<file path="src/rtl/sm4_key_sched_if.sv">
// SM4 key schedule handshake bundle: key intake on one side,
// round-key stream on the other.
interface sm4_key_sched_if;
  logic [127:0] key_in;
  logic         mode;
  logic         in_valid;
  logic         in_ready;
  logic [31:0]  rk_out;
  logic [4:0]   rk_idx;
  logic         out_valid;
  logic         out_ready;

  modport master (
    output key_in,
    output mode,
    output in_valid,
    input  in_ready,
    input  rk_out,
    input  rk_idx,
    input  out_valid,
    output out_ready
  );

  modport slave (
    input  key_in,
    input  mode,
    input  in_valid,
    output in_ready,
    output rk_out,
    output rk_idx,
    output out_valid,
    input  out_ready
  );
endinterface

</file>
<file path="src/rtl/sm4_key_sched.sv">
// SM4 key expansion: RPC rounds per clock into a 32-word store,
// then streamed out in encrypt or decrypt order.
module sm4_key_sched #(
  parameter int RPC = 1
) (
  input  logic           clk,
  input  logic           rst_n,
  input  logic           clear,
  sm4_key_sched_if.slave bus,
  output logic           busy
);

  localparam logic [1:0] IDLE   = 2'd0;
  localparam logic [1:0] EXPAND = 2'd1;
  localparam logic [1:0] STREAM = 2'd2;

  localparam logic [127:0] FK =
    128'hA3B1BAC6_56AA3350_677D9197_B27022DC;

  localparam logic [0:255][7:0] SBOX = {
    8'hD6, 8'h90, 8'hE9, 8'hFE, 8'hCC, 8'hE1, 8'h3D, 8'hB7,
    8'h16, 8'hB6, 8'h14, 8'hC2, 8'h28, 8'hFB, 8'h2C, 8'h05,
    8'h2B, 8'h67, 8'h9A, 8'h76, 8'h2A, 8'hBE, 8'h04, 8'hC3,
    8'hAA, 8'h44, 8'h13, 8'h26, 8'h49, 8'h86, 8'h06, 8'h99,
    8'h9C, 8'h42, 8'h50, 8'hF4, 8'h91, 8'hEF, 8'h98, 8'h7A,
    8'h33, 8'h54, 8'h0B, 8'h43, 8'hED, 8'hCF, 8'hAC, 8'h62,
    8'hE4, 8'hB3, 8'h1C, 8'hA9, 8'hC9, 8'h08, 8'hE8, 8'h95,
    8'h80, 8'hDF, 8'h94, 8'hFA, 8'h75, 8'h8F, 8'h3F, 8'hA6,
    8'h47, 8'h07, 8'hA7, 8'hFC, 8'hF3, 8'h73, 8'h17, 8'hBA,
    8'h83, 8'h59, 8'h3C, 8'h19, 8'hE6, 8'h85, 8'h4F, 8'hA8,
    8'h68, 8'h6B, 8'h81, 8'hB2, 8'h71, 8'h64, 8'hDA, 8'h8B,
    8'hF8, 8'hEB, 8'h0F, 8'h4B, 8'h70, 8'h56, 8'h9D, 8'h35,
    8'h1E, 8'h24, 8'h0E, 8'h5E, 8'h63, 8'h58, 8'hD1, 8'hA2,
    8'h25, 8'h22, 8'h7C, 8'h3B, 8'h01, 8'h21, 8'h78, 8'h87,
    8'hD4, 8'h00, 8'h46, 8'h57, 8'h9F, 8'hD3, 8'h27, 8'h52,
    8'h4C, 8'h36, 8'h02, 8'hE7, 8'hA0, 8'hC4, 8'hC8, 8'h9E,
    8'hEA, 8'hBF, 8'h8A, 8'hD2, 8'h40, 8'hC7, 8'h38, 8'hB5,
    8'hA3, 8'hF7, 8'hF2, 8'hCE, 8'hF9, 8'h61, 8'h15, 8'hA1,
    8'hE0, 8'hAE, 8'h5D, 8'hA4, 8'h9B, 8'h34, 8'h1A, 8'h55,
    8'hAD, 8'h93, 8'h32, 8'h30, 8'hF5, 8'h8C, 8'hB1, 8'hE3,
    8'h1D, 8'hF6, 8'hE2, 8'h2E, 8'h82, 8'h66, 8'hCA, 8'h60,
    8'hC0, 8'h29, 8'h23, 8'hAB, 8'h0D, 8'h53, 8'h4E, 8'h6F,
    8'hD5, 8'hDB, 8'h37, 8'h45, 8'hDE, 8'hFD, 8'h8E, 8'h2F,
    8'h03, 8'hFF, 8'h6A, 8'h72, 8'h6D, 8'h6C, 8'h5B, 8'h51,
    8'h8D, 8'h1B, 8'hAF, 8'h92, 8'hBB, 8'hDD, 8'hBC, 8'h7F,
    8'h11, 8'hD9, 8'h5C, 8'h41, 8'h1F, 8'h10, 8'h5A, 8'hD8,
    8'h0A, 8'hC1, 8'h31, 8'h88, 8'hA5, 8'hCD, 8'h7B, 8'hBD,
    8'h2D, 8'h74, 8'hD0, 8'h12, 8'hB8, 8'hE5, 8'hB4, 8'hB0,
    8'h89, 8'h69, 8'h97, 8'h4A, 8'h0C, 8'h96, 8'h77, 8'h7E,
    8'h65, 8'hB9, 8'hF1, 8'h09, 8'hC5, 8'h6E, 8'hC6, 8'h84,
    8'h18, 8'hF0, 8'h7D, 8'hEC, 8'h3A, 8'hDC, 8'h4D, 8'h20,
    8'h79, 8'hEE, 8'h5F, 8'h3E, 8'hD7, 8'hCB, 8'h39, 8'h48
  };

  logic [1:0]  state;
  logic [31:0] k [4];
  logic [4:0]  rnd;
  logic [4:0]  idx;
  logic        mode_q;
  logic [31:0] store [32];

  logic [31:0] w [4];
  logic [31:0] rk [RPC];
  logic        last_round;
  logic        last_beat;

  function automatic logic [31:0] ck(input logic [4:0] i);
    logic [31:0] c;
    logic [9:0]  p;
    c = '0;
    for (int j = 0; j < 4; j++) begin
      p = ({3'b000, i, 2'b00} + 10'(j)) * 10'd7;
      c[31-8*j -: 8] = p[7:0];
    end
    return c;
  endfunction

  function automatic logic [31:0] tp(input logic [31:0] x);
    logic [31:0] b;
    for (int j = 0; j < 4; j++)
      b[8*j +: 8] = SBOX[x[8*j +: 8]];
    return b ^ {b[18:0], b[31:19]} ^ {b[8:0], b[31:9]};
  endfunction

  // Window w slides forward one word per chained round.
  always_comb begin
    for (int j = 0; j < 4; j++)
      w[j] = k[j];
    for (int r = 0; r < RPC; r++) begin
      rk[r] = w[0] ^ tp(w[1] ^ w[2] ^ w[3] ^ ck(rnd + 5'(r)));
      w[0] = w[1];
      w[1] = w[2];
      w[2] = w[3];
      w[3] = rk[r];
    end
  end

  assign last_round = ({1'b0, rnd} + 6'(RPC)) == 6'd32;
  assign last_beat  = mode_q ? (idx == 5'd0) : (idx == 5'd31);

  always_ff @(posedge clk) begin
    if (!rst_n) begin
      state  <= IDLE;
      rnd    <= '0;
      idx    <= '0;
      mode_q <= 1'b0;
      for (int j = 0; j < 4; j++)
        k[j] <= '0;
    end else if (clear) begin
      state <= IDLE;
      rnd   <= '0;
      idx   <= '0;
    end else begin
      case (state)
        IDLE: begin
          if (bus.in_valid) begin
            for (int j = 0; j < 4; j++)
              k[j] <= bus.key_in[127-32*j -: 32]
                    ^ FK[127-32*j -: 32];
            mode_q <= bus.mode;
            rnd    <= '0;
            idx    <= bus.mode ? 5'd31 : 5'd0;
            state  <= EXPAND;
          end
        end
        EXPAND: begin
          for (int j = 0; j < 4; j++)
            k[j] <= w[j];
          rnd <= rnd + 5'(RPC);
          if (last_round)
            state <= STREAM;
        end
        STREAM: begin
          if (bus.out_ready) begin
            if (last_beat)
              state <= IDLE;
            else
              idx <= mode_q ? idx - 5'd1 : idx + 5'd1;
          end
        end
        default: state <= IDLE;
      endcase
    end
  end

  // Store needs no reset; it is fully rewritten before any read.
  always_ff @(posedge clk) begin
    if (state == EXPAND)
      for (int r = 0; r < RPC; r++)
        store[rnd + 5'(r)] <= rk[r];
  end

  assign bus.in_ready  = (state == IDLE);
  assign bus.out_valid = (state == STREAM);
  assign bus.rk_out    = bus.out_valid ? store[idx] : 32'd0;
  assign bus.rk_idx    = bus.out_valid ? idx : 5'd0;
  assign busy          = (state != IDLE);

endmodule

</file>
<file path="src/flat_wrapper.sv">
// flat-port wrapper written by rule: the top's interface ports become plain ports
module sm4_key_sched_flat 
#(
  parameter int RPC = 1
)
  (clk, rst_n, clear, busy, bus_key_in, bus_mode, bus_in_valid, bus_in_ready, bus_rk_out, bus_rk_idx, bus_out_valid, bus_out_ready);
  sm4_key_sched_if bus_i ();
  input  logic clk;
  input  logic rst_n;
  input  logic clear;
  output logic busy;
  input wire logic [$bits(bus_i.key_in)-1:0] bus_key_in;
  input wire logic [$bits(bus_i.mode)-1:0] bus_mode;
  input wire logic [$bits(bus_i.in_valid)-1:0] bus_in_valid;
  output wire logic [$bits(bus_i.in_ready)-1:0] bus_in_ready;
  output wire logic [$bits(bus_i.rk_out)-1:0] bus_rk_out;
  output wire logic [$bits(bus_i.rk_idx)-1:0] bus_rk_idx;
  output wire logic [$bits(bus_i.out_valid)-1:0] bus_out_valid;
  input wire logic [$bits(bus_i.out_ready)-1:0] bus_out_ready;
  assign bus_i.key_in = bus_key_in;
  assign bus_i.mode = bus_mode;
  assign bus_i.in_valid = bus_in_valid;
  assign bus_in_ready = bus_i.in_ready;
  assign bus_rk_out = bus_i.rk_out;
  assign bus_rk_idx = bus_i.rk_idx;
  assign bus_out_valid = bus_i.out_valid;
  assign bus_i.out_ready = bus_out_ready;
  sm4_key_sched #(.RPC(RPC)) u_core (.clk(clk), .rst_n(rst_n), .clear(clear), .bus(bus_i), .busy(busy));
endmodule
</file>
<file path="config.mk">
export PLATFORM = asap7
export DESIGN_NAME = sm4_key_sched_flat
export DESIGN_NICKNAME = d
export VERILOG_FILES = /design/src/rtl/sm4_key_sched_if.sv /design/src/rtl/sm4_key_sched.sv /design/src/flat_wrapper.sv
export SDC_FILE = /design/constraint.sdc
export NUM_CORES = 2
export LEC_CHECK = 0
export ABC_AREA = 1
export BUFFER_PORTS_ARGS = -buffer_cell BUFx2_ASAP7_75t_R
export CORE_MARGIN = 1.2
export CORE_UTILIZATION = 56
export CORNER = BC
export CTS_CLUSTER_DIAMETER = 20
export CTS_CLUSTER_SIZE = 14
export DETAILED_ROUTE_END_ITERATION = 8
export PLACE_DENSITY_LB_ADDON = 0.1
export SYNTH_ARGS = -nofsm -noshare
export SYNTH_HDL_FRONTEND = slang
export SYNTH_SLANG_ARGS = --single-unit
</file>
<file path="constraint.sdc">
# times in ps, capacitances in fF
create_clock -name clk -period 550 [get_ports clk]
set_input_delay 0 -clock clk [delete_from_list [all_inputs] [get_ports clk]]
set_output_delay 0 -clock clk [all_outputs]
set_load 1 [all_outputs]
</file>
==> summary.txt <==
Detailed routing
  • Vias per inst: 9.09
  • Wirelength, routed: 36800 µm
  • Via count: 95900
  • Wirelength per Cell: 3.49 µm
  • Initial DRC Count: 1697
  • Routed Antenna Nets: 0
  • DR pass1 iterations: 5
  • Drc violations: 0

Cells and area
  • Final Util: 0.614
  • Layout cell share with drive strength beyond 1: 0.304
  • ANT cells: 0
  • P&R area growth vs syn: 8.76%
  • Final Net Count: 10200

Timing
  • Max Freq: 1.83 GHz
  • Hold WS: 15.8 ps
  • Slew @ Worst Pin: 328 ps
  • Minimum clock period: 548 ps
  • # setup viols final: 0
  • Tcrit/Tclk final: 0.996
  • Slew HR: -0.0263
  • Final number of hold-violating endpoints: 0
  • Clock Skew: 14.4 ps
  • Slew Viols, Final: 17

GRT
  • GRT Util Overall: 0.184
  • Global-route wire length before repair: 52700 µm
  • Vias in the first global route: 82800
  • Total gr overflow: 0
  • Largest net degree at the start of global routing: 107

Power
  • Pwr Density: 13900 mW/mm²
  • Maximum vdd drop: 0.00675 V
  • Static Leak: 901 nW

Setup path
  • Slowest CP cell: DFFHQNx1
  • Worst-case reg-to-reg path depth: 18
  • Kind of critical path: reg2reg
  • Crit path DAT: 611 ps
  • Worst-path maximum fanout: 37
  • Crit path largest cell delay: 43 ps
  • Delay-heaviest family, CP: buffers and inverters
  • RR Startpoint: u_core.rnd[3]
  • Worst-path cell chain: BUFx3 > FAx1 > BUFx3 > XNOR2x2 > XNOR2x2 > XOR2x2 > BUFx6f > AOI21x1 > NAND2x1 > AOI21x1 > NAND2x1 > OAI21x1 > BUFx3 > XOR2x2 > NOR2x1 > BUFx6f > NOR2x2 > AOI21x1
  • Worst path bufs/invs: 5
  • Worst setup EP type: register
  • RR Endpoint: u_core.store[31][25]
  • Setup crit start kind: register
  • R2r setup slk: 2 ps
  • Crit path required time: 613 ps

Place
  • Routability cong.: 0.665
  • Placed wire-length estimate: 23600 µm
  • Port Buffers: 173

Clock tree
  • Clock Tree Buf Depth: 3
  • CTS Buf Count: 94
  • Clock Sinks: 1170
  • H-Tree Depth: 3
  • Root Buffer Master: BUFx16f
  • CTS tree: built
  • CTS clk-pin slew, worst paths: 12 ps
  • Latest clock arrival within the worst-skew pair: 88 ps

Die
  • Rows: 169
  • Initial Utilization: 0.565
  • DIE HEIGHT: 48.3 µm
  • Core footprint: 0.00209 mm²
  • Die W: 48.3 µm
  • Die ar.: 0.00234 mm²
  • Top Ports: 174

Outcome
  • Violated checks: max-slew violations
  • Outcome: finished with violations

Synthesis
  • Seq cells post-synth: 1170
  • Sequential area share after synthesis: 0.289
  • Cells after synthesis: 9342
  • Count of cell types in the netlist: 42
  • Mapped cell area: 0.00118 mm²
  • Yosys warnings: 1
  • Syn Nets: 9480
  • Syn_area_per_cell: 0.126 µm²
  • Ys flop type: DFFHQNx1
  • Async S/R FF share, synth: 0

Flow run
  • Max-cap viol count: 0

Worst hold path
  • Worst Hold Endpoint: u_core.k[0][14]
  • Worst Hold Class: in2reg
  • WHS Path Cells: 8
  • Min-Delay Startpoint: bus_key_in[110]
cell usage in the layout (no fill, tap or decap), drive strengths merged:
| cell type | netlist | routed |
|---|---|---|
| BUF | 890 | 1667 |
| OAI22 | 6 | 6 |
| XOR2 | 163 | 163 |
| NOR2 | 724 | 724 |
| AND3 | 185 | 185 |
| OA22 | 19 | 19 |
| XNOR2 | 62 | 62 |
| NAND3 | 53 | 53 |
| AOI22 | 1 | 1 |
| OR2 | 9 | 9 |
| AO21 | 469 | 469 |
| OR3 | 2 | 2 |
| FA | 4 | 4 |
| OAI21 | 2555 | 2555 |
| DFFHQN | 1170 | 1170 |
| AND2 | 103 | 103 |
| AO32 | 54 | 54 |
| MAJ | 3 | 3 |
| INV | 426 | 429 |
| NOR3 | 10 | 10 |
| OR4 | 1 | 1 |
| OA211 | 9 | 9 |
| AOI221 | 1 | 1 |
| OA21 | 956 | 956 |
| AO221 | 20 | 20 |
| AND4 | 4 | 4 |
| AOI211 | 7 | 7 |
| AO22 | 2 | 2 |
| NAND2 | 737 | 737 |
| CKINVDC | 0 | 4 |
| AOI21 | 697 | 697 |
what timing repair did:
action | 4_1_cts | 5_1_grt
setup buffers | 0 | 10
endpoints found under the setup margin | 0 | 315
hold endpoints to repair | 146 | 0
hold buffers | 1002 | 0
gates resized for setup | 0 | 22
worst max-delay path by stage:
stage             startpoint              endpoint  slack, ps  cells past startpoint
6_report       u_core.rnd[3]  u_core.store[31][25]          2                     18
5_1_grt        u_core.rnd[3]  u_core.store[21][15]         -3                     18
4_1_cts        u_core.rnd[2]        u_core.k[3][9]         10                     18
3_5_place_dp   u_core.rnd[4]   u_core.store[21][3]         24                     17
3_3_place_gp   u_core.rnd[4]  u_core.store[21][25]         26                     17
2_1_floorplan  u_core.rnd[3]    u_core.store[3][4]        100                     18
logic make-up (layout without fill, tap and decap cells):
kind of cell	count (synthesis)	after routing	synth area share
xor+xnor	225	225	0.0307
simple gates	1828	1828	0.142
compound gates	4796	4796	0.452
buf+inv	1316	2100	0.0856
fa+ha+maj	7	7	0.00102
flops	1170	1170	0.289
state kept, by name, indices dropped and copies added (netlist names), named ones only:
name           count
u_core.store    1024
u_core.k         128
u_core.idx         5
u_core.rnd         5
u_core.state       2
u_core.mode_q      1
area by class of cell:
cell class | count | area (µm²)
clock inverters | 7 | 2.16
well taps | 423 | 12.3
inverters | 426 | 19.0
multi-input cells | 6856 | 739
fillers | 10600 | 807
flip-flops and latches | 1170 | 341
clock buffers | 104 | 41.6
repair buffers | 1563 | 129
cells in the mapped netlist (54+ instances only):
master	n	share of area
AND2x2	103	0.0076
AND3x1	185	0.014
AO21x1	469	0.035
AO32x1	54	0.0053
AOI21x1	697	0.069
BUFx2	458	0.028
BUFx3	197	0.015
BUFx6f	133	0.016
DFFHQNx1	1170	0.29
INVx1	414	0.015
NAND2x1	709	0.053
NOR2x1	699	0.052
OA21x2	956	0.083
OAI21x1	2555	0.25
XNOR2x2	62	0.0084
XOR2x2	155	0.021
tightest hold or removal path: stages:
cell	delay [ps]
BUFx2	10
BUFx2	12
BUFx2	12
BUFx2	13
AO32x1	19
BUFx2	16
AO21x1	13
BUFx2	12
through the flow:
step           std cells  setup TNS, ps  power [mW]  cell area [µm²]  worst slack, ps
3_5_place_dp        9424              0        13.9             1170             24.3
5_1_grt            10500          -6.22        18.2             1280            -2.80
2_1_floorplan       9342              0        12.9             1180              100
3_3_place_gp        9424              0        13.9             1170             26.0
4_1_cts            10500              0        17.6             1280             9.69
6_report           10500              0        17.9             1280             2.12
metal layers:
| layer | up-vias | wire length [µm] | track usage |
|---|---|---|---|
| M7 | - | 64 | 0.00286 |
| M6 | 20 | 46 | 0.00132 |
| M5 | 41 | 1570 | 0.0508 |
| M4 | 1116 | 5070 | 0.0635 |
| M3 | 7918 | 17600 | 0.368 |
| M2 | 53300 | 12500 | 0.415 |
| M1 | 33500 | - | - |
where the power goes:
part           internal (mW)  switching [mW]
combinational           3.16            7.68
clock                   2.31            1.30
sequential              3.37          0.0881
total                   8.83            9.06
(Power assumes the default switching activity.)
